`src/rtl/lcm_from_gcd.sv`:
```
`timescale 1ns/1ps
`default_nettype none
// ============================================================================
// Module   : lcm_from_gcd
// Purpose  : Least common multiple from an operand pair and its GCD.
//            LCM = (P / R) * Q, computed with a restoring shift-subtract
//            divider (one quotient bit per clock, MSB first) followed by a
//            shift-add multiplier (one multiplier bit per clock, LSB first).
//            Sits downstream of the Stein GCD stage with valid/ready on
//            both sides.
// Ports    : clk        - rising-edge clock
//            rst        - asynchronous reset, active LOW
//            in_valid   - operand triple {p, q, gcd} valid
//            in_ready   - block is idle and can take a triple
//            p, q       - operands as fed to the GCD stage (W bits)
//            gcd        - GCD(p, q) from the GCD stage (W bits)
//            out_valid  - lcm/err valid, held until out_ready
//            out_ready  - sink accepts the result
//            lcm        - least common multiple (2*W bits)
//            err        - inconsistent triple (gcd==0 with nonzero operands,
//                         or gcd does not divide p)
// Options  : define LCM_CHECK_Q_EN to add a second division pass (QCHK) that
//            also requires gcd to divide q; normal-path latency grows from
//            2W+1 to 3W+1 edges.
// Revision : 1.0 - initial release
// ============================================================================
module lcm_from_gcd #(
   parameter int W = 8
) (
   input  logic           clk,
   input  logic           rst,
   input  logic           in_valid,
   output logic           in_ready,
   input  logic [W-1:0]   p,
   input  logic [W-1:0]   q,
   input  logic [W-1:0]   gcd,
   output logic           out_valid,
   input  logic           out_ready,
   output logic [2*W-1:0] lcm,
   output logic           err
);

   localparam int            CW       = (W > 1) ? $clog2(W) : 1;
   localparam logic [CW-1:0] CNT_LAST = CW'(W - 1);

   typedef enum logic [2:0] {
      S_IDLE = 3'd0,
      S_DIV  = 3'd1,
`ifdef LCM_CHECK_Q_EN
      S_QCHK = 3'd2,
`endif
      S_MUL  = 3'd3,
      S_DONE = 3'd4
   } state_t;

   // ---------------------------------------------------------------------
   // State
   // ---------------------------------------------------------------------
   state_t           state_q,     state_d;
   logic [CW-1:0]    cnt_q,       cnt_d;        // iteration counter
   logic [W-1:0]     q_q,         q_d;          // latched operand Q
   logic [W-1:0]     g_q,         g_d;          // latched divisor (gcd)
   logic [W-1:0]     dvd_q,       dvd_d;        // dividend in, quotient out
   logic [W-1:0]     rem_q,       rem_d;        // partial remainder
   logic [W-1:0]     mpl_q,       mpl_d;        // multiplier (quotient)
   logic [2*W-1:0]   mcd_q,       mcd_d;        // multiplicand (Q), shifts up
   logic [2*W-1:0]   acc_q,       acc_d;        // product accumulator
   logic             in_ready_q,  in_ready_d;
   logic             out_valid_q, out_valid_d;
   logic [2*W-1:0]   lcm_q,       lcm_d;
   logic             err_q,       err_d;

   // ---------------------------------------------------------------------
   // One restoring-division step and one shift-add step
   // ---------------------------------------------------------------------
   logic [W:0]       rem_sh;     // remainder with next dividend bit shifted in
   logic             sub_ok;     // divisor fits: quotient bit is 1
   logic [W-1:0]     rem_nx;
   logic [W-1:0]     dvd_nx;
   logic [2*W-1:0]   acc_nx;
   logic             cnt_last;

   always_comb begin
      rem_sh   = {rem_q, dvd_q[W-1]};
      sub_ok   = (rem_sh >= {1'b0, g_q});
      // After a successful subtract the remainder is below the divisor,
      // so it always fits back into W bits.
      rem_nx   = W'(sub_ok ? (rem_sh - {1'b0, g_q}) : rem_sh);
      // Dividend bits leave at the top while quotient bits enter at the
      // bottom; after W steps dvd holds the quotient.
      dvd_nx   = {dvd_q[W-2:0], sub_ok};
      acc_nx   = mpl_q[0] ? (acc_q + mcd_q) : acc_q;
      cnt_last = (cnt_q == CNT_LAST);
   end

   // ---------------------------------------------------------------------
   // Next-state logic
   // ---------------------------------------------------------------------
   always_comb begin
      state_d = state_q;
      cnt_d   = cnt_q;
      q_d     = q_q;
      g_d     = g_q;
      dvd_d   = dvd_q;
      rem_d   = rem_q;
      mpl_d   = mpl_q;
      mcd_d   = mcd_q;
      acc_d   = acc_q;
      lcm_d   = lcm_q;
      err_d   = err_q;

      case (state_q)
         S_IDLE: begin
            if (in_valid) begin
               q_d   = q;
               g_d   = gcd;
               dvd_d = p;
               rem_d = '0;
               cnt_d = '0;
               acc_d = '0;
               if ((p == '0) || (q == '0)) begin
                  // LCM with a zero operand is zero; gcd is irrelevant.
                  state_d = S_DONE;
                  lcm_d   = '0;
                  err_d   = 1'b0;
               end else if (gcd == '0) begin
                  state_d = S_DONE;
                  lcm_d   = '0;
                  err_d   = 1'b1;
               end else begin
                  state_d = S_DIV;
               end
            end
         end

         S_DIV: begin
            rem_d = rem_nx;
            dvd_d = dvd_nx;
            cnt_d = cnt_q + CW'(1);
            if (cnt_last) begin
               cnt_d = '0;
               if (rem_nx != '0) begin
                  state_d = S_DONE;
                  lcm_d   = '0;
                  err_d   = 1'b1;
               end else begin
                  // Park the quotient in the multiplier before the divider
                  // registers are (optionally) reused for the Q check.
                  mpl_d = dvd_nx;
                  mcd_d = {{W{1'b0}}, q_q};
                  acc_d = '0;
`ifdef LCM_CHECK_Q_EN
                  state_d = S_QCHK;
                  dvd_d   = q_q;
                  rem_d   = '0;
`else
                  state_d = S_MUL;
`endif
               end
            end
         end

`ifdef LCM_CHECK_Q_EN
         S_QCHK: begin
            // Only the remainder of q / gcd matters here.
            rem_d = rem_nx;
            dvd_d = dvd_nx;
            cnt_d = cnt_q + CW'(1);
            if (cnt_last) begin
               cnt_d = '0;
               if (rem_nx != '0) begin
                  state_d = S_DONE;
                  lcm_d   = '0;
                  err_d   = 1'b1;
               end else begin
                  state_d = S_MUL;
               end
            end
         end
`endif

         S_MUL: begin
            acc_d = acc_nx;
            mcd_d = mcd_q << 1;
            mpl_d = mpl_q >> 1;
            cnt_d = cnt_q + CW'(1);
            if (cnt_last) begin
               // (2^W-1)^2 < 2^(2W): the accumulator cannot overflow.
               cnt_d   = '0;
               state_d = S_DONE;
               lcm_d   = acc_nx;
               err_d   = 1'b0;
            end
         end

         S_DONE: begin
            // lcm/err are untouched here, so they stay stable under
            // backpressure and keep their value through IDLE afterwards.
            if (out_ready) begin
               state_d = S_IDLE;
            end
         end

         default: begin
            state_d = S_IDLE;
         end
      endcase

      // Handshake flags are registered copies of the next state.
      in_ready_d  = (state_d == S_IDLE);
      out_valid_d = (state_d == S_DONE);
   end

   // ---------------------------------------------------------------------
   // Registers
   // ---------------------------------------------------------------------
   always_ff @(posedge clk or negedge rst) begin
      if (!rst) begin
         state_q     <= S_IDLE;
         cnt_q       <= '0;
         q_q         <= '0;
         g_q         <= '0;
         dvd_q       <= '0;
         rem_q       <= '0;
         mpl_q       <= '0;
         mcd_q       <= '0;
         acc_q       <= '0;
         in_ready_q  <= 1'b1;
         out_valid_q <= 1'b0;
         lcm_q       <= '0;
         err_q       <= 1'b0;
      end else begin
         state_q     <= state_d;
         cnt_q       <= cnt_d;
         q_q         <= q_d;
         g_q         <= g_d;
         dvd_q       <= dvd_d;
         rem_q       <= rem_d;
         mpl_q       <= mpl_d;
         mcd_q       <= mcd_d;
         acc_q       <= acc_d;
         in_ready_q  <= in_ready_d;
         out_valid_q <= out_valid_d;
         lcm_q       <= lcm_d;
         err_q       <= err_d;
      end
   end

   assign in_ready  = in_ready_q;
   assign out_valid = out_valid_q;
   assign lcm       = lcm_q;
   assign err       = err_q;

endmodule
`default_nettype wire

```
`config.mk`:
```
export PLATFORM = ihp-sg13g2
export DESIGN_NAME = lcm_from_gcd
export DESIGN_NICKNAME = d
export VERILOG_FILES = /design/src/rtl/lcm_from_gcd.sv
export SDC_FILE = /design/constraint.sdc
export NUM_CORES = 1
export LEC_CHECK = 0
export ABC_AREA = 1
export BUFFER_PORTS_ARGS = -buffer_cell sg13g2_buf_1
export CAP_MARGIN = 15
export CORE_ASPECT_RATIO = 0.9
export CORE_MARGIN = 25
export CORE_UTILIZATION = 45
export DETAILED_ROUTE_END_ITERATION = 10
export HOLD_SLACK_MARGIN = 0.05
export PLACE_DENSITY = 0.75
export SLEW_MARGIN = 10
export SYNTH_ARGS = -nofsm -noshare
export SYNTH_HDL_FRONTEND = slang
export SYNTH_SLANG_ARGS = --single-unit
```
`constraint.sdc`:
```
create_clock -name clk -period 2.5 [get_ports clk]
set_input_delay 0 -clock clk [delete_from_list [all_inputs] [get_ports clk]]
set_output_delay 0 -clock clk [all_outputs]
set_load 0.02 [all_outputs]
```
==> metrics.md, run 1 <==
| Metric | Value |
|---|---|
| Largest vdd supply drop | 11.47 mV |
| Synthesized cell area | 9417 sq um |
| Max-slew violation count | 0 |
| CP required | 2660 ps |
| # DRC | 0 |
| Largest net degree at the start of global routing | 17 |
| Drt wl/cell | 23.57 um |
| CTS root buf | buf_8 |
| R2R setup slack | 60 ps |
| Syn Area/Cell | 14.58 sq um |
| Fin nets | 807 |
| Area Growth Syn to Fin | 19.15% |
| Share of cells above drive strength 1 | 6.306% |
| Pleak | 626.0 nW |
| Clock Skew | 5.130 ps |
| Max-fanout violation count | 1 |
| FF/Latch Area | 4708 sq um |
| Number of diodes | 0 |
| Vias/cell | 6.054 |
| WHS Endpoint | g_q[0] |
| Setup Viol. Count Final | 0 |
| Worst R2R Path Depth | 23 |
| H-tree levels | 4 |
| Hold Crit Start | in_valid |
| Die area | 37,910 sq um |
| Origin of the critical flop-to-flop path | rem_q[0] |
| Max_slew headroom | 84.43% |
| Sequential area share after synthesis | 49.94% |
| Post-DP Area | 9812 sq um |
| Main synth FF type | dfrbpq_1 |
| Chip Height | 187.2 um |
| Worst hold stages | 4 |
| # Taps | 0 |
| Syn nets | 674 |
| Clk sink count | 96 |
| CTS Buf Count | 17 |
| Tot Pwr | 0.006537 W |
| Antenna viol nets, final | 0 |
| Clk slew on worst S/H paths | 30 ps |
| TritonCTS clock tree | built |
| Placer Congestion | 0.4865 |
| Multi-input gate area | 4090 sq um |
| Post-synthesis register bit count | 96 |
| Vias in the first global route | 4,661 |
| Max Cap Viol | 0 |
| Post-synthesis cell type count | 27 |
| Failing checks | fanout limit |
| Final Hold Fails | 0 |
| Period utilisation layout | 97.73% |
| Worst Hold Class | primary input to register |
| Worst-Skew Late Latency | 300 ps |
| Total track usage | 6.357% |
| Die W | 202.5 um |
| Warnings, synthesis | 1 |
| Dpl hpwl | 13.35 mm |
| CP arrival | 2610 ps |
| Fmax | 0.4093 GHz |
| 1st-iter DRT viols | 313 |
| First-pass GRT wire length | 28.63 mm |
| Setup crit start kind | register |
| CP max FO | 8 |
| Kind of critical path | register to register |
| Clock Path Buffers | 2 |
| I/O pin count | 47 |
| Pre-antenna DRT Iters | 4 |
| Cell row count | 35 |
| Least-Margin Pin Slew | 390.4 ps |
| Setup TNS | 0 ps |
| Most frequent cells in the layout | nand2_1 (162), buf_1 (102), dfrbpq_1 (93) |
| Pwr/cell area | 582.6 nW/um^2 |
| Via count | 4,704 |
| Initial core utilization | 46.93% |
| Fill cells | 1,087 |
| Cell count after synthesis | 646 |
| Final Cell Area | 11,220 sq um |
| Final WL | 18.31 mm |
| GRT overflow | 0 |
| PortBufs | 46 |
| Run status | complete, but fails checks |
| Most common cell after layout, fill and taps aside | nand2_1 |
| Crit end category | register |
| Final min period | 2443 ps |
| Core Region | 20,070 sq um |
| Initial antenna violation count | 0 |
| Worst R2R End | mpl_q[7] |
## worst max-delay path, stage by stage, from the launching register on
cell and delay, ps:
dfrbpq_2 200, xnor2_1 110, nand2_1 80, o21ai_1 80, nand2_2 70, o21ai_1 60
nand2_1 80, nand2_2 50, nand2_2 50, nand2_2 50, nand2_2 50, nand3_1 70
nand3_1 130, nand3_1 90, buf_4 120, buf_4 120, nand2_2 50, o21ai_1 70
nand3_1 160, o21ai_1 210, nand2_2 100, buf_1 100, buf_2 110, o21ai_1 100
## flip-flops by register name (all words and copies together) (netlist names)
register   cells
cnt_q          3
rem_q          8
lcm           16
out_valid      1
q_q            8
dvd_q          8
acc_q         16
g_q            8
err            1
state_q        2
mcd_q         16
in_ready       1
mpl_q          8
## per-layer routing
metal,wire (um),up-vias,track usage [%]
Metal5,0,-,0
Metal3,7808,155,9.843
Metal4,921,0,0.2159
Metal2,9583,2122,16.04
Metal1,-,2427,-
## power breakdown
part           switching [W]  internal [W]
Clock               0.000457      0.000957
Combinational        0.00120      0.000867
Sequential          0.000235       0.00282
Total                0.00189       0.00465
## cells by family after synthesis
| family | Yosys count | synth area share (%) |
|---|---|---|
| AOI/OAI and AO/OA | 121 | 11.85 |
| xor gates and xnor gates | 21 | 3.237 |
| buffers and inverters | 87 | 6.744 |
| DFF | 96 | 49.94 |
| muxes | 9 | 1.734 |
| and+or+nand+nor | 312 | 26.49 |
## worst max path at each step
stage,slack (ps),end,from
3_5_place_dp,-10,lcm[12],rem_q[0]
2_1_floorplan,400,mcd_q[4],rem_q[0]
5_1_grt,-90,mpl_q[7],rem_q[0]
4_1_cts,30,mpl_q[7],rem_q[0]
6_report,60,mpl_q[7],rem_q[0]
3_3_place_gp,80,lcm[7],rem_q[0]
## synthesized netlist by cell type (5+ instances only)
library cell | number | share of area, %
a21oi_1 | 40 | 3.9
buf_1 | 15 | 1.2
dfrbpq_1 | 96 | 50
inv_1 | 59 | 3.4
mux2_1 | 9 | 1.7
nand2_1 | 162 | 12
nand2_2 | 12 | 1.4
nand2b_1 | 29 | 2.8
nand3_1 | 38 | 3.7
nor2_1 | 50 | 3.9
nor2b_1 | 5 | 0.48
o21ai_1 | 74 | 7.1
xnor2_1 | 14 | 2.2
xor2_1 | 7 | 1.1
## what timing repair did
item                                   4_1_cts  5_1_grt
setup buffers                                6       15
endpoints found under the hold margin       27        0
setup endpoints to repair                   35       58
pin swaps                                    3       10
hold buffers                                26        0
resized for setup                            2       18
## metrics by stage
step                      cells  worst slack [ps]  hold WS, ps  util [%]
after detailed placement    714            -12.03        183.7     48.90
after global placement      714             79.84        177.5     48.90
after CTS                   763             29.73        52.98     55.01
final                       777             56.70        80.59     55.91
after global routing        777            -85.71        84.37     55.91
after floorplan             646             397.2        97.01         -
## final cells by class
| cell class | count | area share (%) |
|---|---|---|
| Multi-Input combinational cell | 463 | 36.45 |
| Clock buffer | 17 | 6.679 |
| Inverter | 60 | 2.959 |
| Timing Repair Buffer | 141 | 11.95 |
| Sequential cell | 96 | 41.96 |
(Power assumes the default switching activity.)
==> inputs of run 2 (changes only) <==
--- a/config.mk
+++ b/config.mk
@@ -6,14 +6,14 @@
 export NUM_CORES = 1
 export LEC_CHECK = 0
 export ABC_AREA = 1
-export BUFFER_PORTS_ARGS = -buffer_cell sg13g2_buf_1
 export CAP_MARGIN = 15
 export CORE_ASPECT_RATIO = 0.9
-export CORE_MARGIN = 25
+export CORE_MARGIN = 18
 export CORE_UTILIZATION = 45
 export DETAILED_ROUTE_END_ITERATION = 10
+export DONT_BUFFER_PORTS = 1
 export HOLD_SLACK_MARGIN = 0.05
-export PLACE_DENSITY = 0.75
+export PLACE_DENSITY = 0.73
 export SLEW_MARGIN = 10
 export SYNTH_ARGS = -nofsm -noshare
 export SYNTH_HDL_FRONTEND = slang
==> run 2 against run 1 <==
Against the previous run:
- the flow still finishes with violations (fanout limit)
- utilization fell by 3.0 points
- final area shrank 2.4%
- global-route usage up 0.44 points
- sequential power is 3% higher
- clock-buffer cell count unchanged
- flip-flop and latch count did not move
- clock skew down 1.2 ps
- total power is 0.55% lower
==> metrics.md, run 2 (synthesized netlist as in run 1, its figures left out) <==
| Metric | Value |
|---|---|
| Cell mode on critical path | buf_1 |
| WP buf/inv | 12 |
| 1st-iter DRT viols | 219 |
| Clock Skew | 3.957 ps |
| Antenna viol nets, final | 0 |
| Worst Hold Slack | 108.5 ps |
| Period utilisation layout | 93.87% |
| TritonCTS clock tree | built |
| Fin nets | 765 |
| Worst Hold Class | primary input to register |
| Die area | 32,650 sq um |
| Vias/cell | 5.969 |
| H-tree levels | 4 |
| CTS Buf Count | 17 |
| Initial antenna violation count | 0 |
| Clock Path Buffers | 2 |
| Setup TNS | 0 ps |
| Top delay family on crit path | buffers and inverters |
| Fmax | 0.4261 GHz |
| Final WL | 17.04 mm |
| Run status | complete, but fails checks |
| GRT overflow | 0 |
| Final Hold Fails | 0 |
| CP arrival | 2520 ps |
| Slowest-stage cell, CP | dfrbpq_2 |
| Tot Pwr | 0.006502 W |
| Max-slew violation count | 0 |
| First-pass GRT wire length | 26.45 mm |
| Final min period | 2347 ps |
| # DRC | 0 |
| Drt wl/cell | 23.18 um |
| Initial core utilization | 45.48% |
| Setup Viol. Count Final | 0 |
| Largest vdd supply drop | 7.305 mV |
| Chip Height | 173.2 um |
| Dpl hpwl | 11.69 mm |
| Origin of the critical flop-to-flop path | rem_q[0] |
| Die W | 188.5 um |
| Pleak | 687.4 nW |
| Crit end category | register |
| # Taps | 0 |
| CTS root buf | buf_8 |
| Core Region | 20,710 sq um |
| Setup crit start kind | register |
| Setup WS pre-CTS | 11.64 ps |
| Clk slew on worst S/H paths | 30 ps |
| Failing checks | fanout limit |
| Most frequent cells in the layout | nand2_1 (161), dfrbpq_1 (93), o21ai_1 (74) |
| PortBufs | 0 |
| Max-fanout violation count | 1 |
| Worst-Skew Late Latency | 300 ps |
| CP max FO | 6 |
| Total track usage | 6.795% |
| Cell row count | 36 |
| I/O pin count | 47 |
| Vias in the first global route | 4,180 |
| Area Growth Syn to Fin | 16.32% |
| Largest net degree at the start of global routing | 97 |
| Max Cap Viol | 0 |
| Via count | 4,387 |
| Placer Congestion | 0.5316 |
| Least-Margin Pin Slew | 279.8 ps |
| Setup crit start | rem_q[0] |
| Share of cells above drive strength 1 | 7.075% |
| Number of diodes | 0 |
| Most common cell after layout, fill and taps aside | nand2_1 |
| Pwr/cell area | 593.6 nW/um^2 |
| CP required | 2680 ps |
| Max_slew headroom | 88.84% |
| Clk sink count | 96 |
| PnR worst setup slack | 153.2 ps |
| Critical Path Max Stage Delay | 200 ps |
| Kind of critical path | register to register |
| Pre-antenna DRT Iters | 4 |
| Hold Crit Start | in_valid |
-- run 2: cell count changes in the layout (fill, tap and decap cells not counted) --
cell	delta
nand2_1	-1
buf_4	-4
buf_1	-45
nand2_2	+1
buf_8	+3
dlygate4sd3_1	+1
buf_2	+3
-- run 2: layout make-up --
class                   instances  area [sq um]
clock buffers                  17         749.3
multi-input cells             463          4093
repair buffers                 99          1071
inverters                      60         332.0
fillers                      1121          9752
flip-flops and latches         96          4708
-- run 2: where the power goes --
group          internal (W)  switching, W
Sequential          0.00283      0.000312
Clock              0.000957      0.000448
Combinational      0.000869       0.00109
Total               0.00465       0.00185
-- run 2: repair_timing --
action,in CTS,in global routing
pin swaps,1,5
setup endpoints to repair,23,58
gates resized for setup,1,23
setup buffers,1,19
hold buffers,27,0
endpoints found under the hold margin,122,0
-- run 2: through the flow --
stage | instance area (sq um) | cells | util, %
after floorplan | 9417 | 646 | -
after global placement | 9393 | 656 | 45.36
after detailed placement | 9393 | 656 | 45.36
after CTS | 10600 | 701 | 51.19
after global routing | 10950 | 735 | 52.90
final | 10950 | 735 | 52.90
-- run 2: worst register-to-register path, delay by kind of cell, from the launching register on --
family                    cells  stage delay (ps)
AOI/OAI and AO/OA             3              230
xor gates and xnor gates      1              120
buffers and inverters        12              870
DFF                           1              200
and+or+nand+nor              12              820
-- run 2: worst paths after layout --
check | to | slack (ps) | cells past startpoint
setup / recovery | mpl_q[0] | 150 | 28
hold / removal | state_q[0] | 110 | 4
min in group asynchronous | mcd_q[8] | 470 | 2
max in group asynchronous | in_ready | 1450 | 4
setup reg to reg | mpl_q[0] | 150 | 28
hold reg to reg | mpl_q[5] | 290 | 2
-- run 2: metal layers --
metal	GRT usage, %	up-vias	wire [um]
Metal3	11.14	81	7608
Metal4	0	2	359
Metal5	0	-	33
Metal1	-	2340	-
Metal2	16.65	1964	9039
